## src/rtl/dac_spi_rx.sv

```systemverilog
// Receive side of the AD5662 SYNC/SCLK/DIN link: rebuilds each write frame into its
// 16-bit DAC code and 2-bit power-down field, in the DAC's own dataclk domain.
module dac_spi_rx #(
  parameter int unsigned SYNC_STAGES = 0,
  parameter int unsigned FRAME_BITS  = 24
) (
  input  logic        dataclk,
  input  logic        reset,
  input  logic        DAC_SYNC,
  input  logic        DAC_SCLK,
  input  logic        DAC_DIN,
  output logic [15:0] data_out,
  output logic [1:0]  pd_mode,
  output logic        frame_valid,
  output logic        frame_error,
  output logic [15:0] frame_count
);

  localparam int unsigned CNT_W   = 5;
  localparam int unsigned DATA_W  = 16;
  localparam int unsigned PD_W    = 2;
  localparam int unsigned COUNT_W = 16;
  // Only the trailing PD+D bits of a frame are kept; the current DIN completes the word.
  localparam int unsigned SR_W    = DATA_W + PD_W - 1;
  localparam logic [CNT_W-1:0] LAST_BIT = CNT_W'(FRAME_BITS - 1);

  typedef enum logic [1:0] {
    ARM,
    IDLE,
    SHIFT,
    DONE
  } state_t;

  logic sync_pin;
  logic sclk_pin;
  logic din_pin;

  generate
    if (SYNC_STAGES == 0) begin : g_tap
      assign sync_pin = DAC_SYNC;
      assign sclk_pin = DAC_SCLK;
      assign din_pin  = DAC_DIN;
    end else begin : g_sync
      logic [SYNC_STAGES-1:0] sync_ff;
      logic [SYNC_STAGES-1:0] sclk_ff;
      logic [SYNC_STAGES-1:0] din_ff;

      // Synchronizer chains reset low so SYNC never looks released before the pin says so.
      always_ff @(posedge dataclk) begin
        if (reset) begin
          sync_ff <= '0;
          sclk_ff <= '0;
          din_ff  <= '0;
        end else begin
          sync_ff[0] <= DAC_SYNC;
          sclk_ff[0] <= DAC_SCLK;
          din_ff[0]  <= DAC_DIN;
          for (int i = 1; i < int'(SYNC_STAGES); i++) begin
            sync_ff[i] <= sync_ff[i-1];
            sclk_ff[i] <= sclk_ff[i-1];
            din_ff[i]  <= din_ff[i-1];
          end
        end
      end

      assign sync_pin = sync_ff[SYNC_STAGES-1];
      assign sclk_pin = sclk_ff[SYNC_STAGES-1];
      assign din_pin  = din_ff[SYNC_STAGES-1];
    end
  endgenerate

  logic s_sync;
  logic s_sclk;
  logic s_din;
  logic sclk_prev;
  logic fall;

  always_ff @(posedge dataclk) begin
    if (reset) begin
      s_sync    <= 1'b0;
      s_sclk    <= 1'b0;
      s_din     <= 1'b0;
      sclk_prev <= 1'b0;
    end else begin
      s_sync    <= sync_pin;
      s_sclk    <= sclk_pin;
      s_din     <= din_pin;
      sclk_prev <= s_sclk;
    end
  end

  assign fall = sclk_prev & ~s_sclk;

  state_t             state;
  state_t             state_d;
  logic [SR_W-1:0]    sr;
  logic [SR_W-1:0]    sr_d;
  logic [CNT_W-1:0]   bit_cnt;
  logic [CNT_W-1:0]   bit_cnt_d;
  logic [DATA_W-1:0]  data_d;
  logic [PD_W-1:0]    pd_d;
  logic               valid_d;
  logic               error_d;
  logic [COUNT_W-1:0] count_d;

  always_ff @(posedge dataclk) begin
    if (reset) begin
      state       <= ARM;
      sr          <= '0;
      bit_cnt     <= '0;
      data_out    <= '0;
      pd_mode     <= '0;
      frame_valid <= 1'b0;
      frame_error <= 1'b0;
      frame_count <= '0;
    end else begin
      state       <= state_d;
      sr          <= sr_d;
      bit_cnt     <= bit_cnt_d;
      data_out    <= data_d;
      pd_mode     <= pd_d;
      frame_valid <= valid_d;
      frame_error <= error_d;
      frame_count <= count_d;
    end
  end

  // Frame tracking: SYNC rise always wins over a coincident SCLK fall.
  always_comb begin
    state_d   = state;
    sr_d      = sr;
    bit_cnt_d = bit_cnt;
    data_d    = data_out;
    pd_d      = pd_mode;
    valid_d   = 1'b0;
    error_d   = 1'b0;
    count_d   = frame_count;

    case (state)
      ARM: begin
        if (s_sync) state_d = IDLE;
      end
      IDLE: begin
        if (!s_sync) begin
          state_d   = SHIFT;
          bit_cnt_d = '0;
          if (fall) begin
            sr_d      = {sr[SR_W-2:0], s_din};
            bit_cnt_d = CNT_W'(1);
          end
        end
      end
      SHIFT: begin
        if (s_sync) begin
          state_d   = IDLE;
          error_d   = (bit_cnt != '0);
          bit_cnt_d = '0;
        end else if (fall) begin
          sr_d = {sr[SR_W-2:0], s_din};
          if (bit_cnt == LAST_BIT) begin
            data_d    = {sr[DATA_W-2:0], s_din};
            pd_d      = sr[SR_W-1 -: PD_W];
            valid_d   = 1'b1;
            count_d   = frame_count + COUNT_W'(1);
            bit_cnt_d = '0;
            state_d   = DONE;
          end else begin
            bit_cnt_d = bit_cnt + CNT_W'(1);
          end
        end
      end
      DONE: begin
        if (s_sync) state_d = IDLE;
      end
      default: state_d = ARM;
    endcase
  end

endmodule

```

## config.mk

```make
export PLATFORM = asap7
export DESIGN_NAME = dac_spi_rx
export DESIGN_NICKNAME = d
export VERILOG_FILES = /design/src/rtl/dac_spi_rx.sv
export SDC_FILE = /design/constraint.sdc
export NUM_CORES = 1
export LEC_CHECK = 0
export BUFFER_PORTS_ARGS = -buffer_cell BUFx2_ASAP7_75t_R
export CAP_MARGIN = 30
export CORE_ASPECT_RATIO = 2
export CORE_MARGIN = 2
export CORE_UTILIZATION = 30
export CORNER = BC
export CTS_CLUSTER_SIZE = 28
export DETAILED_ROUTE_END_ITERATION = 16
export SLEW_MARGIN = 5
export SYNTH_ARGS = -nofsm -noshare
export SYNTH_HDL_FRONTEND = slang
export SYNTH_SLANG_ARGS = --single-unit
```

## constraint.sdc

```tcl
# times in ps, capacitances in fF
create_clock -name dataclk -period 480 [get_ports dataclk]
set_clock_uncertainty 10 [all_clocks]
set_input_delay 24 -clock dataclk [delete_from_list [all_inputs] [get_ports dataclk]]
set_output_delay 24 -clock dataclk [all_outputs]
set_load 1 [all_outputs]
```

---- Word-level counts from Yosys, hierarchy flattened ----
Index checks and enable logic that the tools add are counted.
storage, ports and cells
  bits in read-only memories .............. 0
  memory bits (writable) .................. 0
  input port bits ......................... 5
  memories kept ........................... 0
  bits in latches ......................... 0
  word-level logic and storage cells ...... 51
  register bits after elaboration ......... 64
cells by class
  bitwise operators ....................... 5
  shift-type cells ........................ 0
  $add $sub $neg .......................... 2
  div/mod/pow operators ................... 0
  multipliers ............................. 0
  reduce and logical (&&, ||, !) cells .... 11
  mux-type cells .......................... 13
  order comparisons ....................... 0
  equality and inequality tests ........... 8
operators by type and width
  operator                                              number
  2-to-1 mux 5 bit                                      4
  adder 16 x 1 -> 16 bit (second input constant)        1
  2-to-1 mux 2 bit                                      5
  case mux 5 bit (2 select lines)                       1
  AND reduction 4 bit                                   2
  != test 3 bit (second input constant)                 2
  case mux 2 bit (3 select lines)                       1
  AND reduction 3 bit                                   2
  adder 5 x 1 -> 5 bit (second input constant)          1
  equality test 5 bit (second input constant)           1
  nonzero test 5 bit                                    1
  equality test 2 bit (second input constant)           2
  inverter 1 bit                                        4
  OR reduction 2 bit                                    2
  OR reduction 4 bit                                    1
  OR reduction 3 bit                                    1
  equality test 2 x 1 -> 1 bit (second input constant)  1
  logical NOT 2 bit                                     1
  2-to-1 mux 1 bit                                      2
  != test 2 x 1 -> 1 bit (second input constant)        1
  != test 2 bit (second input constant)                 1
  nonzero test 2 bit                                    1
  bitwise AND 1 bit                                     1

---- Logic depth before layout (Yosys ltp) ----
Gate-level depths: netlist of run 1.
  depth in word-level cells ............... 5
  mapped depth ............................ 8
  depth with buffers taken out ............ 5

---- Least setup slack after synthesis of run 1 ----
Ideal clock, no wire load.
  kind .................................... register to register
  start point ............................. reg frame_count[2]
  end point ............................... reg frame_count[10]
  arrival time ............................ 203.7 ps
  cell stages (with the launch flop) ...... 7
  required time ........................... 454.8 ps
  path slack .............................. 251.1 ps
  clock period less this slack ............ 228.9 ps
  setup time .............................. 15.2 ps
  buffers on the path ..................... 1
  cell sequence ........................... DFFHQNx1 OR4x1 OR4x1 OR5x1 BUFx6f OAI21x1 AND3x2
between the ends
  cells in the longest elaborated chain, start to end .. 1
RTL lines
  element                 line  RTL
  start, declared         16    output logic [15:0] frame_count
  start signal, assigned  124   frame_count <= count_d;
  adder 16 x 1 -> 16 bit  164   count_d = frame_count + COUNT_W'(1);
No other way between the ends.
A chain may end at the register's enable or synchronous reset.

---- Final worst setup path of run 1 ----
  start point ............................. reg state[0]
  end point ............................... reg frame_count[0]
between the ends
  cells in the longest elaborated chain, start to end .. 2
RTL lines
  element                        line  RTL
  start, declared                94    state_t state;
  start signal, assigned         117   state <= state_d;
  equality test 2 bit            139   case (state)
  AND reduction 4 bit (no line)  n/a
No other way between the ends.

==> results.ini, run 1 <==
[status]
outcome=completed

[clock_network]
cts_root_buf=BUFx4
cts_resized=0
ctsLongestPathBuffers=2
cts_hold_buf=8
cts_tree=built
htreeDepth=3
clk_pin_slew_ps=16
postCtsSetupBuffers=0
clock-sinks=64
numCtsBuffers=9
clk_latency_ps=47

[global_routing]
grt_pass1_wl_mm=1.20
grt_pass1_vias=2633
grt_usage_pct=3.69
grt_max_degree=34
grt-ovfl-total=0

[timing]
tns_ps=0
period_needed_ps=278
setup-violations-final=0
rsz0062_at_grt=no
worst_pin_slew_ps=189
timing.final.crit_share_pct=57.9
slew_violations=0
slew_headroom_pct=40.8
hold_violations=0
fin_ws_ps=202
fmax_mhz=3600
hold-worst-slack_ps=1.74

[drt]
ant_nets=0
drc=0
drt_iter0_drc=70
routedWlPerCell_um=1.49
routed_wirelength_um=723
via_per_inst=5.57
firstDrtPassIters=4
routed-via-count=2702

[critical_path]
path_buf_inv=1
startpoint_type=flip-flop
crit_required_ps=509
crit_slowest_cell=NOR3x1
critical_path.max_stage_delay_ps=82
critPathMaxFanout=31
endpoint_kind=flip-flop
critPathTopFamily=simple AND/OR/NAND/NOR gates
arrival_ps=306
critical_path_class=flip-flop to flip-flop
crit_path_cell_trace=INVx1, OR4x1, NOR3x1, XNOR2x2, AND2x2

[die]
die_x_um=12.3
row_count=60
start_util_pct=31.0
die_height_um=20.5
ios=41
coreArea_um2=132
die-area_um2=251

[synth]
yosysTopAreaCell=DFFHQNx1
syn_nets=324
syn_area_per_cell_um2=0.128
ys_seq_elements=64
synth_flop_cell=DFFHQNx1
syn-cell-area_um2=40.9
yosysUniqueCellTypes=31
synth_top_cells_by_area=DFFHQNx1 46%, OA211x2 11%, NAND2x1 9.2%
yosys_warnings=1
postSynthCellCount=319
synthArstFlopShare_pct=0
yosysSeqAreaShare_pct=45.6
synth_top_area_share_pct=45.6

[place]
numPortBuffers=40
dp_slack_ps=197
dp_hpwl_um=543
gp_congestion=0.529
dpl_cell_area_um2=46.0

[finish]
final_common_cell=DFFHQNx1
drive_gt1_share_pct=36.7
area.sequential_um2=18.7
nFillCells=693
n_antenna_cell=0
nets=366
fin_area_um2=48.7
mostFrequentLayoutCells=64 x DFFHQNx1, 60 x INVx1, 49 x BUFx2
multi_input_area_um2=18.1
area_growth_pct=19.0

[pwr]
p_leak_nw=31.5
power_density_nw_per_um2=8290
ir_drop_mv=2.31

[run]
drv_cap=0

[worst_hold_path]
hp-class=input port to flip-flop

per-layer routing:
| metal | up-vias | wire length, µm | global-route usage, % |
|---|---|---|---|
| M6 | 0 | 0 | 0 |
| M2 | 1415 | 249 | 6.26 |
| M7 | - | 0 | 0 |
| M1 | 1135 | - | - |
| M3 | 114 | 389 | 8.16 |
| M4 | 38 | 53 | 1.89 |
| M5 | 0 | 29 | 1.61 |
worst paths after layout:
path | from | slack (ps) | end | cells after the start
setup / recovery | state[0] | 202 | frame_count[0] | 5
hold / removal | reset | 2 | frame_count[15] | 4
setup reg to reg | state[0] | 202 | frame_count[0] | 5
hold reg to reg | s_sync | 38 | state[0] | 1
area by class of cell:
type,count,area share [%]
Clock buffer,15,4.37
Inverter,61,5.51
Multi-Input combinational cell,176,37.2
Sequential cell,64,38.3
Tap cell,120,7.19
Timing Repair Buffer,49,7.37
synth_stat cells (2+ instances only):
cell type,instances
AOI21x1,2
NOR3x1,3
NOR2x1,4
BUFx2,15
NAND2x1,43
AND3x2,5
OR5x1,4
OA211x2,39
OAI21x1,8
OA21x2,4
OR2x2,5
AND3x1,8
OR3x1,13
XNOR2x2,4
AND5x1,3
OR4x1,8
AO21x1,7
AND2x2,9
INVx1,60
DFFHQNx1,64
through the flow:
| step | total power [W] | util, % | std cells |
|---|---|---|---|
| final | 0.000404 | 36.8 | 485 |
| after global routing | 0.000413 | 36.8 | 485 |
| after CTS | 0.000407 | 36.8 | 485 |
| after detailed placement | 0.000225 | 34.8 | 462 |
| after global placement | 0.000225 | 34.8 | 462 |
| after floorplan | 0.000224 | - | 319 |
state kept, by name, indices dropped and copies added, names as in the netlist, 2 cells and up:
name / flops
sr: 17
data_out: 16
frame_count: 16
bit_cnt: 5
pd_mode: 2
state: 2
report_power, final:
group          internal (W)  switching (W)   total, W
Combinational    0.00000609     0.00000790  0.0000140
Clock              0.000113      0.0000712   0.000184
Sequential         0.000203     0.00000281   0.000206
Total              0.000322      0.0000819   0.000404
cells by family after synthesis:
logic type / count (synthesis) / share of synthesized area (%)
compound gates: 61 / 16.8
xor+xnor: 5 / 2.00
buf+inv: 79 / 10.1
flops: 64 / 45.6
simple gates: 110 / 25.5
worst reg2reg max path: stages, from the launching register on:
cell	delay, ps
DFFHQNx1	53
INVx1	20
OR4x1	46
NOR3x1	83
XNOR2x2	43
AND2x2	15
No activity file was read; power rests on OpenSTA's default activity.
==> run 2: changes to the inputs <==
==> constraint.sdc (replaced) <==
# times in ps, capacitances in fF
create_clock -name dataclk -period 280 [get_ports dataclk]
set_clock_uncertainty 10 [all_clocks]
set_input_delay 14 -clock dataclk [delete_from_list [all_inputs] [get_ports dataclk]]
set_output_delay 14 -clock dataclk [all_outputs]
set_load 1 [all_outputs]
==> results.ini, run 2 (same netlist as run 1, synthesis figures left out) <==
[status]
outcome=completed

[place]
dp_slack_ps=31.0
dp_hpwl_um=549
gp_congestion=0.515
placed_cells=465
numPortBuffers=40
dpl_cell_area_um2=46.3

[finish]
area_growth_pct=20.9
fin_cells=493
largest_register_ffs=17
nFillCells=702
largestRegisters=sr (17), data_out (16), frame_count (16)
nets=374
largest_register=sr
n_antenna_cell=0
final_common_cell=DFFHQNx1
drive_gt1_share_pct=38.1
fin_area_um2=49.5
mostFrequentLayoutCells=64 x DFFHQNx1, 60 x INVx1, 54 x BUFx2

[timing]
fmax_mhz=4020
rsz0062_at_grt=no
slew_headroom_pct=68.5
worst_pin_slew_ps=101
slew_violations=0
setup-violations-final=0
hold-worst-slack_ps=3.83
period_needed_ps=249
tns_ps=0
timing.final.crit_share_pct=88.9
hold_violations=0
fin_ws_ps=31.0

[critical_path]
critical_path.max_stage_delay_ps=64
ff2ff_setup_slack_ps=31
startpoint_type=flip-flop
crit_path_cell_trace=OR4x1, OR4x1, OR5x1, OAI21x1, AND3x2
critPathMaxFanout=11
path_buf_inv=0
critPathTopFamily=simple AND/OR/NAND/NOR gates
crit_slowest_cell=OR5x1
cp_common_cell=OR4x1
worst-path-stages=5
crit_required_ps=308
arrival_ps=277
endpoint_kind=flip-flop
critical_path_class=flip-flop to flip-flop
reg2reg_depth=5

[clock_network]
clk_latency_ps=47
cts_root_buf=BUFx4
cts_tree=built
clock-sinks=64
numCtsBuffers=9
clk_pin_slew_ps=18
htreeDepth=3
ctsLongestPathBuffers=2
postCtsSetupBuffers=0

[die]
start_util_pct=31.0
die_height_um=20.5
die-area_um2=251
die_x_um=12.3
ios=41
coreArea_um2=132
row_count=60

[global_routing]
use_m2_pct=6.50
grt_max_degree=36
grtUsagem4_pct=1.73
grt-ovfl-total=0
grtUsagem3_pct=8.32
grt_pass1_wl_mm=1.21
grt_pass1_vias=2705
grt_usage_pct=3.72
busiest_layer=M3

[pwr]
p_leak_nw=32.3
power_density_nw_per_um2=14100
ir_drop_mv=3.71

[drt]
routed-via-count=2708
routedWlPerCell_um=1.49
drt_iter0_drc=84
ant_nets=0
via_per_inst=5.49
routed_wirelength_um=735
firstDrtPassIters=4
drc=0

[worst_hold_path]
hp-class=input port to flip-flop
hold_depth=5

[run]
drv_cap=0

run 2: changes by cell type in the layout (fill, tap and decap cells not counted), sizes merged:
cell / before / now
BUF: 64 / 70
INV: 61 / 63
run 2: repair_timing:
action                                 4_1_cts  5_1_grt
hold buffers                                13        0
endpoints found under the hold margin       10        0
resized for setup                            0        0
run 2: tightest hold or removal path: stages:
cell	delay, ps
BUFx2	11
BUFx2	12
BUFx2	12
AND2x2	12
BUFx2	12
run 2: worst paths after layout:
path                                      from               to
worst max-delay path            frame_count[2]  frame_count[14]
worst min-delay path                   DAC_DIN            s_din
worst max register to register  frame_count[2]  frame_count[14]
worst min register to register          s_sclk        sclk_prev
run 2: cell type report:
type	count	area [µm²]	area share (%)
timing repair buffer	57	4.33	8.76
inverter	61	2.68	5.42
tap	120	3.50	7.08
multi-input combinational	176	18.1	36.6
clock buffer	13	1.98	4.01
clock inverter	2	0.190	0.383
sequential	64	18.7	37.7
run 2: per-stage QoR:
step / util (%) / total power (W)
final: 37.4 / 0.000700
after global routing: 37.4 / 0.000715
after CTS: 37.4 / 0.000703
after detailed placement: 35.1 / 0.000387
after global placement: 35.1 / 0.000387
after floorplan: - / 0.000384
run 2: report_power, final:
part           switching, W   total, W  internal (W)
Sequential       0.00000430   0.000352      0.000347
Combinational     0.0000147  0.0000266     0.0000119
Clock              0.000132   0.000321      0.000190
Total              0.000151   0.000700      0.000549
run 2: per-layer routing:
| layer | part of all wire [%] | up-vias | wire length, µm |
|---|---|---|---|
| M7 | 0 | - | 0 |
| M6 | 0 | 0 | 0 |
| M5 | 3.3 | 0 | 24 |
| M4 | 6.1 | 30 | 45 |
| M3 | 55 | 84 | 403 |
| M2 | 36 | 1443 | 261 |
| M1 | - | 1151 | - |
==> run 3: changes to the inputs <==
--- a/config.mk
+++ b/config.mk
@@ -7,12 +7,15 @@
 export LEC_CHECK = 0
 export BUFFER_PORTS_ARGS = -buffer_cell BUFx2_ASAP7_75t_R
 export CAP_MARGIN = 30
+export CELL_PAD_IN_SITES_DETAIL_PLACEMENT = 1
+export CELL_PAD_IN_SITES_GLOBAL_PLACEMENT = 1
 export CORE_ASPECT_RATIO = 2
 export CORE_MARGIN = 2
 export CORE_UTILIZATION = 30
 export CORNER = BC
 export CTS_CLUSTER_SIZE = 28
 export DETAILED_ROUTE_END_ITERATION = 16
+export PLACE_DENSITY_LB_ADDON = 0.1
 export SLEW_MARGIN = 5
 export SYNTH_ARGS = -nofsm -noshare
 export SYNTH_HDL_FRONTEND = slang
==> results.ini, run 3 (same netlist as run 1, synthesis figures left out) <==
[pwr]
clkPwrFrac_pct=43.8
switchingPower_w=0.000147
ir_drop_mv=3.08
seqPwrFrac_pct=52.2
comb_power_share_pct=4.0
p_leak_nw=32.2
intPower_w=0.000527
switching_share_pct=21.8
power_density_nw_per_um2=13700

[drt]
routed_wirelength_um=807
via_per_inst=5.55
routedWlPerCell_um=1.63
ant_nets=0
drc=0
routed-via-count=2741
firstDrtPassIters=2
drt_iter0_drc=68

[die]
coreArea_um2=132
start_util_pct=31.0
die_x_um=12.3
die_height_um=20.5
ios=41
row_count=60
die-area_um2=251

[clock_network]
cts_resized=0
postCtsSetupBuffers=0
clk_pin_slew_ps=16
htreeDepth=3
numCtsBuffers=9
cts_hold_buf=13
cts_tree=built
clock-sinks=64
clk_latency_ps=47
cts_root_buf=BUFx4
ctsLongestPathBuffers=2

[finish]
final_common_cell=DFFHQNx1
multi_input_area_um2=18.1
area.sequential_um2=18.7
area_growth_pct=20.5
nets=375
n_antenna_cell=0
mostFrequentLayoutCells=64 x DFFHQNx1, 60 x INVx1, 55 x BUFx2
utilization_pct=37.3
drive_gt1_share_pct=38.2
largest_register_ffs=17
largestRegisters=sr (17), data_out (16), frame_count (16)
nFillCells=825
largest_register=sr

[worst_hold_path]
min-delay-start=DAC_SCLK
holdPathEnd=s_sclk
hp-class=input port to flip-flop
hold_depth=5

[critical_path]
ff2ff_setup_slack_ps=36
critPathMaxFanout=11
critical_path_class=flip-flop to flip-flop
endpoint_kind=flip-flop
r2r-end=frame_count[12]
rr_startpoint=s_sync
crit_required_ps=309
startpoint_type=flip-flop
arrival_ps=273
reg2reg_depth=5

[global_routing]
grt_pass1_wl_mm=1.34
grt-ovfl-total=0
grt_max_degree=43
grt_usage_pct=4.15
grt_pass1_vias=2758

[timing]
fmax_mhz=4090
fin_ws_ps=35.7
slew_headroom_pct=73.8
setup-violations-final=0
tns_ps=0
slew_violations=0
timing.final.crit_share_pct=87.3
period_needed_ps=244
rsz0062_at_grt=no
worst_pin_slew_ps=83.7
hold_violations=0

[status]
outcome=completed

[place]
dp_hpwl_um=587
dp_slack_ps=33.2
gp_congestion=0.512
numPortBuffers=40

[run]
drv_cap=0

==> run 3: cell count changes in the layout (fill, tap and decap cells not counted), sizes merged <==
cell / previous run / this run
BUF: 70 / 72
INV: 63 / 62
==> run 3: metrics by stage <==
| step | cell area, µm² | hold WS, ps | cells | power [W] |
|---|---|---|---|---|
| after detailed placement | 46.4 | 18.0 | 466 | 0.000388 |
| after floorplan | 40.9 | 6.15 | 319 | 0.000384 |
| after global placement | 46.4 | 17.9 | 466 | 0.000388 |
| final | 49.3 | 3.70 | 494 | 0.000674 |
| after CTS | 49.3 | 2.35 | 494 | 0.000678 |
| after global routing | 49.3 | 1.88 | 494 | 0.000689 |
==> run 3: worst max path at each step <==
stage | startpoint | end | cells after the start | slack, ps
3_5_place_dp | s_sync | frame_count[12] | 5 | 33
3_3_place_gp | s_sync | frame_count[12] | 5 | 35
2_1_floorplan | frame_count[2] | frame_count[10] | 6 | 51
5_1_grt | s_sync | frame_count[10] | 5 | 27
4_1_cts | state[0] | frame_count[10] | 5 | 37
6_report | s_sync | frame_count[12] | 5 | 36
==> run 3: power groups by stage <==
stage	Combinational [W]	Sequential, W	Clock, W
floorplan	0.0000212	0.000363	0
global placement	0.0000233	0.000364	0
detailed placement	0.0000234	0.000364	0
CTS	0.0000273	0.000352	0.000299
global route	0.0000284	0.000352	0.000309
finish	0.0000269	0.000352	0.000295
==> run 3: critical path, stage by stage (launching register included) <==
cell      delay (ps)
DFFHQNx1          58
INVx2             15
OR4x1             44
OR5x1             67
OAI21x1           16
AND3x2            21
==> run 3: cell type report <==
class / count / area share, %
Clock buffer: 14 / 3.76
Timing Repair Buffer: 58 / 8.96
Inverter: 61 / 5.44
Tap cell: 120 / 7.10
Clock inverter: 1 / 0.148
Multi-Input combinational cell: 176 / 36.7
Sequential cell: 64 / 37.9
==> run 3: layer usage <==
| metal | vias up | GRT usage, % | wire length (µm) | share of wire (%) |
|---|---|---|---|---|
| M2 | 1487 | 7.45 | 296 | 37 |
| M3 | 74 | 9.16 | 434 | 54 |
| M4 | 27 | 1.85 | 46 | 5.7 |
| M6 | 0 | 0 | 0 | 0 |
| M5 | 0 | 1.61 | 30 | 3.7 |
| M1 | 1153 | - | - | - |
| M7 | - | 0 | 0 | 0 |
